==> config.mk <==
export PLATFORM = asap7
export DESIGN_NAME = mem_arbiter
export DESIGN_NICKNAME = d
export VERILOG_FILES = /design/src/rtl/mem_arbiter.sv
export SDC_FILE = /design/constraint.sdc
export NUM_CORES = 1
export LEC_CHECK = 0
export BUFFER_PORTS_ARGS = -buffer_cell BUFx2_ASAP7_75t_R
export CORE_AREA = 2 2 9.8 7
export CORNER = BC
export DETAILED_ROUTE_END_ITERATION = 8
export DIE_AREA = 0 0 11.8 9
export PLACE_DENSITY_LB_ADDON = 0.05
export SETUP_SLACK_MARGIN = 30.0
export SYNTH_ARGS = -nofsm -noshare
export SYNTH_HDL_FRONTEND = slang
export SYNTH_SLANG_ARGS = --single-unit
==> constraint.sdc <==
# times in ps, capacitances in fF
create_clock -name clk -period 340 [get_ports clk]
set_input_delay 34 -clock clk [delete_from_list [all_inputs] [get_ports clk]]
set_output_delay 34 -clock clk [all_outputs]
set_load 2 [all_outputs]
==> src/rtl/mem_arbiter.sv <==
// Two-port arbiter for a single-port synchronous-read data memory, with short locked sequences.
// Define MEM_ARBITER_ROUND_ROBIN_EN to alternate grants under contention instead of favouring port 0.
module mem_arbiter #(
    parameter int ADDR_WIDTH = 6,
    parameter int DATA_WIDTH = 16,
    parameter int LOCK_MAX   = 4
) (
    input  logic                  clk,
    input  logic                  rst_n,
    input  logic                  req0,
    input  logic                  req1,
    input  logic                  lock0,
    input  logic                  lock1,
    input  logic                  we0,
    input  logic                  we1,
    input  logic [ADDR_WIDTH-1:0] addr0,
    input  logic [ADDR_WIDTH-1:0] addr1,
    input  logic [DATA_WIDTH-1:0] wdata0,
    input  logic [DATA_WIDTH-1:0] wdata1,
    output logic                  gnt0,
    output logic                  gnt1,
    output logic                  rvalid0,
    output logic                  rvalid1,
    output logic [DATA_WIDTH-1:0] rdata0,
    output logic [DATA_WIDTH-1:0] rdata1,
    output logic                  mem_we,
    output logic [ADDR_WIDTH-1:0] mem_addr,
    output logic [DATA_WIDTH-1:0] mem_data,
    input  logic [DATA_WIDTH-1:0] mem_in
);
    typedef enum logic [1:0] {OWN_NONE = 2'd0, OWN_P0 = 2'd1, OWN_P1 = 2'd2} owner_t;

    localparam logic [3:0] LOCK_LIM = 4'(LOCK_MAX);

    logic       last_gnt;
    owner_t     lock_owner;
    logic [3:0] lock_cnt;
    logic       rd_pend;
    logic       rd_port;
    logic       expired;
    owner_t     gnt_owner;

    // Lock budget used up: the held lock is ignored for this arbitration.
    assign expired = (lock_owner != OWN_NONE) && (lock_cnt >= LOCK_LIM);

    always_comb begin
        gnt0 = 1'b0;
        gnt1 = 1'b0;
        if (!rst_n) begin
            gnt0 = 1'b0;
        end else if (lock_owner == OWN_P0 && req0 && !expired) begin
            gnt0 = 1'b1;
        end else if (lock_owner == OWN_P1 && req1 && !expired) begin
            gnt1 = 1'b1;
        end else if (req0 && !req1) begin
            gnt0 = 1'b1;
        end else if (req1 && !req0) begin
            gnt1 = 1'b1;
        end else if (req0 && req1) begin
            if (expired) begin
                gnt0 = (lock_owner == OWN_P1);
                gnt1 = (lock_owner == OWN_P0);
            end else begin
`ifdef MEM_ARBITER_ROUND_ROBIN_EN
                gnt0 = last_gnt;
                gnt1 = ~last_gnt;
`else
                gnt0 = 1'b1;
`endif
            end
        end
    end

    assign gnt_owner = gnt0 ? OWN_P0 : OWN_P1;

    always_comb begin
        mem_we   = 1'b0;
        mem_addr = '0;
        mem_data = '0;
        if (gnt0) begin
            mem_we   = we0;
            mem_addr = addr0;
            mem_data = wdata0;
        end else if (gnt1) begin
            mem_we   = we1;
            mem_addr = addr1;
            mem_data = wdata1;
        end
    end

    always_ff @(posedge clk or negedge rst_n) begin
        if (!rst_n) begin
            last_gnt   <= 1'b0;
            lock_owner <= OWN_NONE;
            lock_cnt   <= 4'd0;
            rd_pend    <= 1'b0;
            rd_port    <= 1'b0;
        end else begin
            if (gnt0 || gnt1)
                last_gnt <= gnt1;
            rd_pend <= (gnt0 && !we0) || (gnt1 && !we1);
            rd_port <= gnt1;
            // A fresh owner starts counting at one; an expired lock always clears.
            if (!expired && ((gnt0 && lock0) || (gnt1 && lock1))) begin
                lock_owner <= gnt_owner;
                lock_cnt   <= (lock_owner == gnt_owner) ? lock_cnt + 4'd1 : 4'd1;
            end else begin
                lock_owner <= OWN_NONE;
                lock_cnt   <= 4'd0;
            end
        end
    end

    assign rvalid0 = rd_pend && !rd_port;
    assign rvalid1 = rd_pend && rd_port;
    assign rdata0  = rvalid0 ? mem_in : '0;
    assign rdata1  = rvalid1 ? mem_in : '0;

endmodule

; ---- Yosys cells after proc, flatten, opt, wreduce, memory -nomap -nowiden
; Index checks and enable logic that the tools add are counted.
[totals]
out_inout_bits = 59
in_bits = 68
wordCells = 59
reg_bits = 8
[classes]
n_lt_le_gt_ge = 1
eq_ne = 3
add_sub_neg = 1
mux = 26
n_reduce_logical = 24
[op_table]
columns = op, count
row1 = 16-bit two-way mux, 4
row2 = 1-bit two-way mux, 16
row3 = 1-bit logical AND, 15
row4 = 6-bit two-way mux, 2
row5 = 4-bit two-way mux, 2
row6 = 1-bit zero test, 6
row7 = 4-bit by 1-bit adder with 4-bit output (second input constant), 1
row8 = 4-bit by 3-bit >= comparator with 1-bit output (second input constant), 1
row9 = 2-bit two-way mux, 2
row10 = 2-bit by 1-bit == test with 1-bit output (second input constant), 1
row11 = 2-bit == test, 1
row12 = 2-bit == test (second input constant), 1
row13 = 1-bit logical OR, 2
row14 = 2-bit nonzero test, 1

; ---- Depth between registers and ports, before layout
; Gate-level depths: netlist of run 1.
[depth]
ltp_word = 13
ltp_mapped = 5
ltp_nobuf = 4

; ---- Least setup slack after synthesis of run 1
; Ideal clock, no wire load.
[synth_path]
path_kind = reg2out
startpoint = register lock_cnt[2]
endpoint = output port mem_data[1]
required_time_ps = 306.0
path_stages_with_launch = 6
path_buffers = 1
t_arrival_ps = 153.1
path_slack_ps = 152.9
path_cell_list = DFFASRHQNx1 -> INVx4 -> OR4x1 -> AND3x2 -> BUFx6f -> AO22x2
[synth_via]
elab_cells_between_ends = 21
classes_between = order compare (1) / mux (16) / reduce/logical (4)
[synth_rtl]
columns = item, line
row1 = "start, declared", 37  ; logic [3:0] lock_cnt;
row2 = "start signal, assigned", 106  ; lock_cnt <= (lock_owner == gnt_owner) ? lock_cnt + 4'd1 : 4'd1;
row3 = 4-bit by 3-bit >= comparator with 1-bit output (*), 44  ; assign expired = (lock_owner != OWN_NONE) && (lock_cnt >= LOCK_LIM);
row4 = 1-bit logical AND (*), 44
row5 = 1-bit two-way mux, 60  ; if (expired) begin
row6 = 1-bit two-way mux, 59  ; end else if (req0 && req1) begin
row7 = 1-bit two-way mux, 57  ; end else if (req1 && !req0) begin
row8 = 1-bit two-way mux, 55  ; end else if (req0 && !req1) begin
row9 = 1-bit two-way mux, 53  ; end else if (lock_owner == OWN_P1 && req1 && !expired) begin
row10 = 1-bit two-way mux (*), 51  ; end else if (lock_owner == OWN_P0 && req0 && !expired) begin
row11 = 1-bit two-way mux (*), 49  ; if (!rst_n) begin
row12 = named net gnt0, 20  ; output logic gnt0,
row13 = 16-bit two-way mux (*), 80  ; if (gnt0) begin
row14 = "end, declared", 28  ; output logic [DATA_WIDTH-1:0] mem_data,
; Mark *: on every way through the listed nets, which the timed path passes. The rest lies on a longest branch.

; ---- Final worst setup path of run 1
[layout_path]
startpoint = register lock_owner[0]
endpoint = output port mem_data[11]
[layout_via]
elab_chain_len = 11
elab_cells_between_ends = 25
classes_between = eq/ne (2) / mux (16) / reduce/logical (7)
[layout_lines]
columns = item, line
row1 = "start, declared", 36  ; owner_t lock_owner;
row2 = "start signal, assigned", 105  ; lock_owner <= gnt_owner;
row3 = 2-bit nonzero test, 44
row4 = 1-bit logical AND, 44
row5 = 1-bit two-way mux, 60
row6 = 1-bit two-way mux, 59
row7 = 1-bit two-way mux, 57
row8 = 1-bit two-way mux, 55
row9 = 1-bit two-way mux, 53
row10 = 1-bit two-way mux, 51
row11 = 1-bit two-way mux, 49
row12 = 16-bit two-way mux, 84  ; end else if (gnt1) begin
row13 = 16-bit two-way mux (*), 80
; Every way passes the cells marked *; elsewhere a longest branch is shown, timed or not.

==> results of run 1 <==
[flip-flops by register name, indices dropped and copies added (netlist names)]
| name | cells |
|---|---|
| lock_owner | 2 |
| rd_port | 1 |
| rd_pend | 1 |
| lock_cnt | 3 |
[final timing paths]
path                                endpoint  slack, ps  cells after the start
max in group asynchronous        lock_cnt[0]        324                      1
worst max-delay path            mem_data[11]         92                      5
worst min-delay path             lock_cnt[2]          5                      1
min in group clk                     rd_pend         23                      3
worst min register to register   lock_cnt[0]         58                      1
worst max register to register       rd_pend        157                      4
[per-stage QoR]
stage / power (mW) / cells / util, % / worst slack (ps)
final: 0.1120 / 271 / 65.86 / 92.17
after global routing: 0.1163 / 271 / 65.86 / 85.36
after CTS: 0.1125 / 271 / 65.86 / 95.26
after detailed placement: 0.08556 / 267 / 65.04 / 126.0
after global placement: 0.08465 / 267 / 65.04 / 129.1
after floorplan: 0.05375 / 116 / - / 152.9
[cells in the final DEF (no fill, tap or decap), drive strengths merged]
cell type	instances
OA211	2
OAI21	1
OA31	2
XOR2	1
OA22	1
NOR2	2
BUF	130
AO22	24
TIEHI	7
OR4	1
INV	8
AND3	22
AO21	1
NAND2	1
DFFASRHQN	7
AND4	1
XNOR2	1
AOI22	1
AO32	1
OR3	1
AND2	22
[area by class of cell]
cell class / count / area (um2)
fill: 203 / 12.10
multi-input combinational: 85 / 9.492
timing repair buffer: 126 / 9.185
sequential: 7 / 2.654
tap: 34 / 0.9914
inverter: 8 / 0.4228
tie: 7 / 0.3062
clock buffer: 4 / 0.2916
[critical path, delay by kind of cell, from the launching register on]
family | cells | cell delay, ps
buffers and inverters | 2 | 34
AND/OR/NAND/NOR | 2 | 61
AO/OA/AOI/OAI | 1 | 28
flip-flops | 1 | 57
[kinds of logic (layout without fill, tap and decap cells)]
logic type	after synthesis	after routing
flops	7	7
compound gates	33	33
buf+inv	17	138
simple gates	50	50
xor+xnor	2	2
other cells	1	7
[power groups by stage]
stage	clock network, mW	logic (mW)	registers, mW
global route	0.0287	0.0646	0.0230
finish	0.0270	0.0621	0.0229
detailed placement	0	0.0623	0.0232
global placement	0	0.0615	0.0231
CTS	0.0272	0.0625	0.0228
floorplan	0	0.0317	0.0221
[metal layers]
metal  up-vias  wire [um]  GRT usage [%]
M7           -          0              0
M6           4          0              0
M5           4        123          6.523
M4          80        133          6.558
M3         190        217          10.92
M2         794        176          11.52
M1         650          -              -
==> key figures, run 1 <==
Synthesis
  • Area leader, netlist: AO22x2
  • Sequential share of the synthesized area: 19.68%
  • Avg Cell Area, Syn: between 0.1 and 0.15 um2
  • Most frequent cell after synthesis: AND2x2
  • Commonest cells in the netlist: AND2x2 (22), AND3x1 (21), AO22x2 (19)
  • XOR/XNOR Fraction of Synth Area: between 2 and 2.5%
  • Area contributors post-synth: AO22x2 (21%), DFFASRHQNx1 (20%), AND2x2 (14%), AND3x1 (14%), AO22x1 (4.9%)
  • Yosys cell types: 28
  • Post-synth top flop: DFFASRHQNx1
  • Main combinational cell family by area after synthesis: compound AO/OA/AOI/OAI gates
  • Ys async rst share: 100.0%
  • Post-Syn Instances: 110
  • Yosys Warn Count: 1
  • Post-synthesis compound-gate area fraction: a little over a third
  • Post-Syn Area: roughly 13 um2
  • Synth top area share: 20.54%
  • Simple-gate share of the synthesized area: between 30% and 40%
  • Register bit total from synthesis: 7
  • Area share of fa/ha/maj cells after synthesis: 0%

Finish
  • Post-route cell area: roughly 23 um2
  • Share of layout cells above drive strength 1: between 70% and 80%
  • Layout Nets: ~300
  • N_diodes: 0
  • Area grow syn2layout: 73.09%

Status
  • Status: finished clean

STA
  • Max Clk Rate: slightly above 4 GHz
  • Hold Slack: a little over 5 ps
  • Setup TNS: 0 ps
  • Max Slew Vio Count: 0
  • Final Cycle Share: between 70% and 80%
  • Min cycle time layout: around 250 ps
  • Rel. slew slack: 70.41%
  • Worst-Margin Slew: between 90 and 100 ps
  • Setup Skew: around 1.3 ps
  • Final Hold Fails: 0
  • RSZ-0062 raised after global routing: false
  • Final setup viols: 0

Critical path
  • Critical Path RT: between 300 and 400 ps
  • CP Launch Point: lock_owner[0]
  • CP Capture Type: primary output
  • Critical path, cell by cell: INVx1, OR4x1, AND3x2, AO22x2, BUFx2
  • Worst r2r src: lock_owner[0]
  • WP data arrival: 214 ps
  • Slowest-stage cell, CP: DFFASRHQNx1
  • CP Max Fanout: 25
  • Setup crit start kind: register
  • Crit path kind: register to primary output
  • Slowest stage delay, CP: about 57 ps

Power and ir drop
  • Comb pwr share: 55.4%
  • Register share of total power: around 20%
  • P per Cell Area: ~4800 mW/mm2
  • Net Sw Power: 0.04110 mW
  • VDD IR-drop max: about 1400 uV
  • Leakage: approximately 14 nW
  • Clk pwr share: around a quarter
  • Internal Power: 0.07088 mW
  • Net Sw Frac: between 30% and 40%

Drt
  • Via-to-Cell Ratio: about 6.4
  • DR vias: 1722
  • Wirelength, routed: about 650 um
  • Drt drc: 0
  • Detailed Route Iter0 Violations: between 40 and 50
  • Detail-routed net length per standard cell: 2.399 um
  • DRT Pass-1 Iters: 3
  • Antenna-violating nets left: 0

Clocking
  • Number of clock sinks: 7
  • Inserted Clock Buffers: 3
  • Hold buffers post-CTS: 0
  • CTS tree: built
  • Clock Latency Late Sink: ~27 ps
  • Root buf cell: BUFx2
  • Bufs on Longest Clock Path: 2
  • H-Tree Depth: 1
  • Post-CTS setup buffers: 0
  • Clock transition at path regs: about 11 ps
  • Post-cts resize count: 0

Global routing
  • First-pass GRT wire length: around 920 um
  • Largest net degree at the start of global routing: 27
  • Number of global-route vias before repair: roughly 1.7k
  • Global router's overall resource usage: under 10%
  • Total gr overflow: 0

Placement
  • Final GP Congestion: around 0.60
  • PortBufs: approximately 130
  • Placed cell areas: ~23 um2
  • Post-DP HPWL: about 580 um

Worst hold path
  • HP Class: input pin to async pin

Floorplanning
  • Chip Width: about 12 um
  • Die height: around 9 um
  • # IOs: approximately 130
  • Total die area: around 110 um2
  • Initial Util: 38.05%
  • CORE AREA: about 35 um2
  • Row count: 17

Run
  • Max cap viols: 0
Note: power is estimated with default switching activity, not from simulation.
==> inputs of run 2 (changes only) <==
- CORE_AREA: 2 2 9.8 7 -> 2 2 10.2 7.2
- DIE_AREA: 0 0 11.8 9 -> 0 0 12.2 9.2
- clock period: 340 -> 240 ps (I/O delays scaled with it)
==> run 2 against run 1 <==
Register-to-register slack worse by 91 ps. Largest cell class is now non-clock buffers. Power is 55% higher. First-iteration DRC count is 42% lower. Clock skew is 0.22 ps lower. Via count is 6.1% higher. Setup slack worse by 70 ps. Sequential power is 35% higher.
==> key figures, run 2 (same netlist as run 1, synthesis figures left out) <==
Critical path
  • Cell depth of the worst flop-to-flop path: 6
  • Critical path, cell by cell: BUFx3, AND3x4, OA31x2, BUFx3, AO22x2, BUFx2
  • Slowest stage delay, CP: 51 ps
  • Crit-path leading delay family: buffers and inverters
  • Worst r2r src: lock_owner[0]
  • R2R Path End: rd_pend
  • Crit path kind: register to primary output
  • Worst path most repeated cell: BUFx3
  • CP Max Fanout: 6
  • CP Capture Type: primary output
  • WP data arrival: between 150 and 200 ps
  • Worst reg2reg setup slack: ~65 ps
  • Setup crit start kind: register
  • Critical Path RT: 216 ps
  • Slowest-stage cell, CP: DFFASRHQNx1
  • CP Launch Point: lock_owner[0]
  • CP bufs+invs: 3

Drt
  • Via-to-Cell Ratio: roughly 6.3
  • Drt drc: 0
  • Detail-routed net length per standard cell: approximately 2.4 um
  • Detailed Route Iter0 Violations: 28
  • DRT Pass-1 Iters: 3
  • WL M4: 140 um
  • M3 routed WL: 253 um
  • Antenna-violating nets left: 0
  • DR vias: 1827
  • Wirelength, routed: about 700 um
  • Wl on M2: 198 um

STA
  • Setup Skew: approximately 1.1 ps
  • Max Clk Rate: ~4.6 GHz
  • Rel. slew slack: about three quarters
  • Setup TNS: 0 ps
  • Final Hold Fails: 0
  • Final setup viols: 0
  • Min cycle time layout: approximately 220 ps
  • Worst-Margin Slew: 78.73 ps
  • Post-route setup slack: roughly 22 ps
  • Final Cycle Share: a little over 90%
  • RSZ-0062 raised after global routing: true
  • Max Slew Vio Count: 0

Clocking
  • CTS tree: built
  • Clock Latency Late Sink: ~28 ps
  • H-Tree Depth: 1
  • Bufs on Longest Clock Path: 2
  • Clock transition at path regs: approximately 11 ps
  • Inserted Clock Buffers: 3
  • Number of clock sinks: 7
  • Root buf cell: BUFx2

Floorplanning
  • Initial Util: between 30% and 40%
  • Total die area: between 100 and 150 um2
  • Die height: between 9 and 10 um
  • Row count: 18
  • # IOs: roughly 130
  • CORE AREA: ~40 um2
  • Chip Width: between 10 and 15 um

Finish
  • Share of layout cells above drive strength 1: between 80% and 90%
  • N_diodes: 0
  • Register area: ~2.7 um2
  • Finished Core Util: 67.19%
  • # fillers: roughly 220
  • Regs by FF count: lock_cnt (3), lock_owner (2)
  • Most common cell after layout, fill and taps aside: BUFx2
  • Multi-input logic area: around 11 um2
  • Most frequent cells in the layout: BUFx2 (114), AND2x2 (22), AO22x2 (22)
  • Layout Nets: ~320
  • Most flop-heavy register: lock_cnt
  • Largest register FFs: 3
  • Area grow syn2layout: 96.12%

Global routing
  • Global router's overall resource usage: a little over 7%
  • Largest net degree at the start of global routing: 18
  • Total gr overflow: 0
  • First-pass GRT wire length: roughly 1000 um
  • Number of global-route vias before repair: 1788

Power and ir drop
  • Leakage: between 15 and 20 nW
  • Tot Pwr: 0.1733 mW
  • VDD IR-drop max: between 1000 and 1500 uV
  • P per Cell Area: about 6600 mW/mm2

Status
  • Status: finished clean

Placement
  • Final GP Congestion: roughly 0.57
  • Post-DP HPWL: around 550 um
  • PortBufs: 126
  • Worst slack, placed: around 38 ps

Run
  • Max cap viols: 0

Worst hold path
  • HP Class: input pin to async pin
==> run 2: changes by cell type in the layout (fill, tap and decap cells not counted), moves of 3 or more <==
cell,change
AND3x4,+5
AO22x1,-3
AO22x2,+3
BUFx2,-16
BUFx3,+21
BUFx6f,+7
==> run 2: how the worst max path moves through the flow <==
stage,end,slack (ps),cells past startpoint
after floorplan,mem_data[1],63,5
after global placement,mem_we,39,5
after detailed placement,mem_we,38,5
after CTS,mem_data[13],25,6
after global routing,mem_data[13],18,6
final,mem_data[3],22,6
==> run 2: routing by layer <==
layer	vias up	global-route usage, %
M7	-	0
M6	0	0
M5	2	6.069
M4	81	7.087
M3	170	11.34
M2	878	11.68
M1	696	-
==> run 2: cell type report <==
| cell class | count | area share (%) |
|---|---|---|
| tap | 36 | 3.969 |
| multi-input combinational | 90 | 40.96 |
| timing repair buffer | 138 | 41.12 |
| sequential | 7 | 10.03 |
| tie | 7 | 1.158 |
| clock buffer | 4 | 1.103 |
| inverter | 8 | 1.654 |
==> run 2: report_power, final <==
group          switching (mW)  internal (mW)  total, mW  leakage (nW)
clock                  0.0164         0.0219     0.0384         0.174
sequential            0.00186         0.0291     0.0309         0.727
combinational          0.0436         0.0604      0.104          16.8
total                  0.0619          0.111      0.173          17.7
==> run 2: timing repair <==
item	CTS	global route
pin swaps	6	5
setup buffers	9	1
hold buffers	1	0
cloned	5	0
endpoints found under the hold margin	7	0
gates resized for setup	30	6
setup endpoints to repair	25	23
==> run 2: through the flow <==
step                instances  hold WS (ps)  instance area (um2)
floorplan                 116         7.097                13.75
global placement          270         29.17                23.20
detailed placement        270         29.17                23.20
CTS                       289         5.188                26.19
global route              290         4.482                26.45
finish                    290         5.399                26.45
==> inputs of run 3 (changes only) <==
- ABC_AREA: default -> 1
==> run 3 against run 2 <==
Non-clock buffer count is 2 higher. Clock power decreased by 2%. Die area unchanged. Count of clock-buffer cells in the layout is the same. Sequential cell count is the same. Synthesized area is 3.2% higher. Largest cell class unchanged. Critical path type unchanged. Synthesized cell count increased by 6.4%. Power increased by 6.1%. Combinational power is 11% higher. Cell count is 3.8% higher.
==> key figures, run 3 <==
Power and ir drop
  • P per Cell Area: about 7000 mW/mm2
  • Net Sw Power: around 0.070 mW
  • Comb pwr share: a little over three fifths
  • Net Sw Frac: 38.05%
  • Tot Pwr: approximately 0.18 mW
  • Leakage: ~17 nW
  • Clk pwr share: 20.4%
  • VDD IR-drop max: 2009 uV
  • Register share of total power: about 17%
  • Internal Power: roughly 0.11 mW

STA
  • Max Clk Rate: between 4 and 5 GHz
  • Rel. slew slack: approximately three quarters
  • Final Cycle Share: a little over nine tenths
  • Setup Skew: 1.309 ps
  • Max Slew Vio Count: 0
  • Final setup viols: 0
  • RSZ-0062 raised after global routing: true
  • Final Hold Fails: 0
  • Worst-Margin Slew: approximately 83 ps
  • Setup TNS: 0 ps
  • Min cycle time layout: approximately 230 ps

Global routing
  • Number of global-route vias before repair: 1617
  • Largest net degree at the start of global routing: 18
  • First-pass GRT wire length: approximately 930 um
  • Global router's overall resource usage: 6.633%
  • Total gr overflow: 0

Finish
  • Area grow syn2layout: 90.47%
  • Non-Filler Instances: about 300
  • Register area: between 2 and 3 um2
  • Multi-input logic area: about 10 um2
  • Share of layout cells above drive strength 1: roughly three quarters
  • Regs by FF count: lock_cnt (3), lock_owner (2)
  • Most common cell after layout, fill and taps aside: BUFx2
  • Most frequent cells in the layout: BUFx2 (112), BUFx3 (26), AO22x2 (19)
  • N_diodes: 0
  • Finished Core Util: approximately 67%
  • # fillers: between 200 and 250
  • Largest register FFs: 3
  • Post-route cell area: ~27 um2
  • Most flop-heavy register: lock_cnt
  • Layout Nets: roughly 330

Drt
  • Via-to-Cell Ratio: 5.817
  • DRT Pass-1 Iters: 3
  • Detail-routed net length per standard cell: 2.199 um
  • Detailed Route Iter0 Violations: 36
  • Antenna-violating nets left: 0
  • Drt drc: 0
  • Wirelength, routed: around 660 um
  • DR vias: roughly 1.8k

Floorplanning
  • Die height: approximately 9 um
  • Total die area: 112.2 um2
  • Chip Width: ~12 um
  • Row count: 18
  • Initial Util: a little over a third
  • # IOs: about 130
  • CORE AREA: about 40 um2

Placement
  • Placed insts: 278
  • Post-DP HPWL: 538.7 um
  • Placed cell areas: 23.63 um2
  • PortBufs: between 100 and 150
  • Final GP Congestion: 0.5808

Critical path
  • Setup crit start kind: register
  • WP data arrival: about 200 ps
  • Capture point of the critical path: mem_addr[3]
  • R2R Path End: lock_cnt[1]
  • CP Capture Type: primary output
  • CP Max Fanout: 7
  • Crit path kind: register to primary output
  • Worst r2r src: lock_cnt[2]
  • CP Launch Point: lock_owner[0]
  • Cell depth of the worst flop-to-flop path: 8
  • Critical Path RT: approximately 220 ps
  • Worst reg2reg setup slack: 55 ps

Run
  • Max cap viols: 0

Clocking
  • Clock Latency Late Sink: 27 ps
  • Inserted Clock Buffers: 3
  • H-Tree Depth: 1
  • Root buf cell: BUFx2
  • Clock transition at path regs: between 10 and 15 ps
  • Number of clock sinks: 7
  • Bufs on Longest Clock Path: 2
  • CTS tree: built

Synthesis
  • Yosys Warn Count: 1
  • Commonest cells in the netlist: AND2x2 (18), AND3x1 (16), AO22x1 (14)
  • Avg Cell Area, Syn: between 0.1 and 0.15 um2
  • Post-Syn Area: between 10 and 15 um2
  • Ys async rst share: between 90% and 100%
  • Most frequent cell after synthesis: AND2x2
  • Synth top area share: about a fifth
  • Post-Syn Instances: roughly 120
  • Yosys cell types: 22
  • Area leader, netlist: DFFASRHQNx1
  • Register bit total from synthesis: 7
  • Post-synth top flop: DFFASRHQNx1
  • Sequential share of the synthesized area: 19.06%
  • Area contributors post-synth: DFFASRHQNx1 (19%), AO22x1 (13%), AND2x2 (11%), AND3x1 (10%), AO22x2 (9.4%)

Status
  • Status: finished clean

Worst hold path
  • HP Class: input pin to register
## run 3: changes by cell type after synthesis, moves of 4 or more
cell and change:
AND2x2 -4, AND3x1 -5, AO22x1 +9, AO22x2 -10
INVx1 +4, NAND2x2 +4, NOR2x1 +7, OAI21x1 +6
## run 3: area by class of cell
| type | count | share of cell area (%) |
|---|---|---|
| repair buffers | 140 | 41.56 |
| inverters | 14 | 2.804 |
| repair inverters | 3 | 0.9346 |
| clock buffers | 4 | 1.100 |
| multi-input cells | 90 | 38.48 |
| well taps | 36 | 3.958 |
| flip-flops and latches | 7 | 10.01 |
| tie cells | 7 | 1.154 |
## run 3: metrics by stage
step                setup WS (ps)  hold slack (ps)
finish                      14.49            2.900
global placement            39.86            28.73
floorplan                   64.93            7.097
global route                6.537            1.790
detailed placement          40.09            28.76
CTS                         10.78            2.060
## run 3: per-layer routing
layer | up-vias | routed length, um | track usage, %
M7 | - | 0 | 0
M6 | 0 | 0 | 0
M3 | 186 | 224 | 9.319
M1 | 693 | - | -
M5 | 0 | 92 | 5.889
M2 | 793 | 201 | 11.45
M4 | 79 | 143 | 7.193
## run 3: what timing repair did
| action | in CTS | in global routing |
|---|---|---|
| hold endpoints to repair | 7 | 0 |
| pin swaps | 5 | 8 |
| endpoints found under the setup margin | 25 | 25 |
| hold buffers | 1 | 0 |
| gates resized for setup | 14 | 31 |
| gates cloned | 4 | 2 |
| setup buffers | 7 | 5 |
## run 3: critical path: stages, from the launching register on
cell         delay [ps]
DFFASRHQNx1          54
INVx2                13
NAND2x2              12
NOR2x1               10
OAI21x1              21
BUFx3                20
INVx4                 7
AO22x1               20
BUFx3                14
## run 3: power groups by stage
stage / registers [mW] / logic (mW) / clock network (mW)
2_1_floorplan: 0.0317 / 0.0502 / 0
3_3_place_gp: 0.0320 / 0.0961 / 0
3_5_place_dp: 0.0320 / 0.0961 / 0
4_1_cts: 0.0314 / 0.105 / 0.0383
5_1_grt: 0.0315 / 0.120 / 0.0399
6_report: 0.0314 / 0.115 / 0.0375
## run 3: cells by family (layout without fill, tap and decap cells)
| logic type | Yosys count | after routing | synth area share, % |
|---|---|---|---|
| buffers and inverters | 22 | 161 | 11.52 |
| xor gates and xnor gates | 2 | 2 | 2.304 |
| other | 1 | 7 | 0.3141 |
| AOI/OAI and AO/OA | 33 | 33 | 31.10 |
| DFF | 7 | 7 | 19.06 |
| and+or+nand+nor | 52 | 55 | 35.71 |
## run 3: worst min path at each step
stage	from	end	slack [ps]	cells after the start
after detailed placement	rst_n	lock_cnt[1]	29	1
after CTS	we1	rd_pend	2	2
after floorplan	rst_n	lock_cnt[0]	7	0
after global routing	we1	rd_pend	2	2
final	we1	rd_pend	3	2
after global placement	rst_n	lock_cnt[1]	29	1
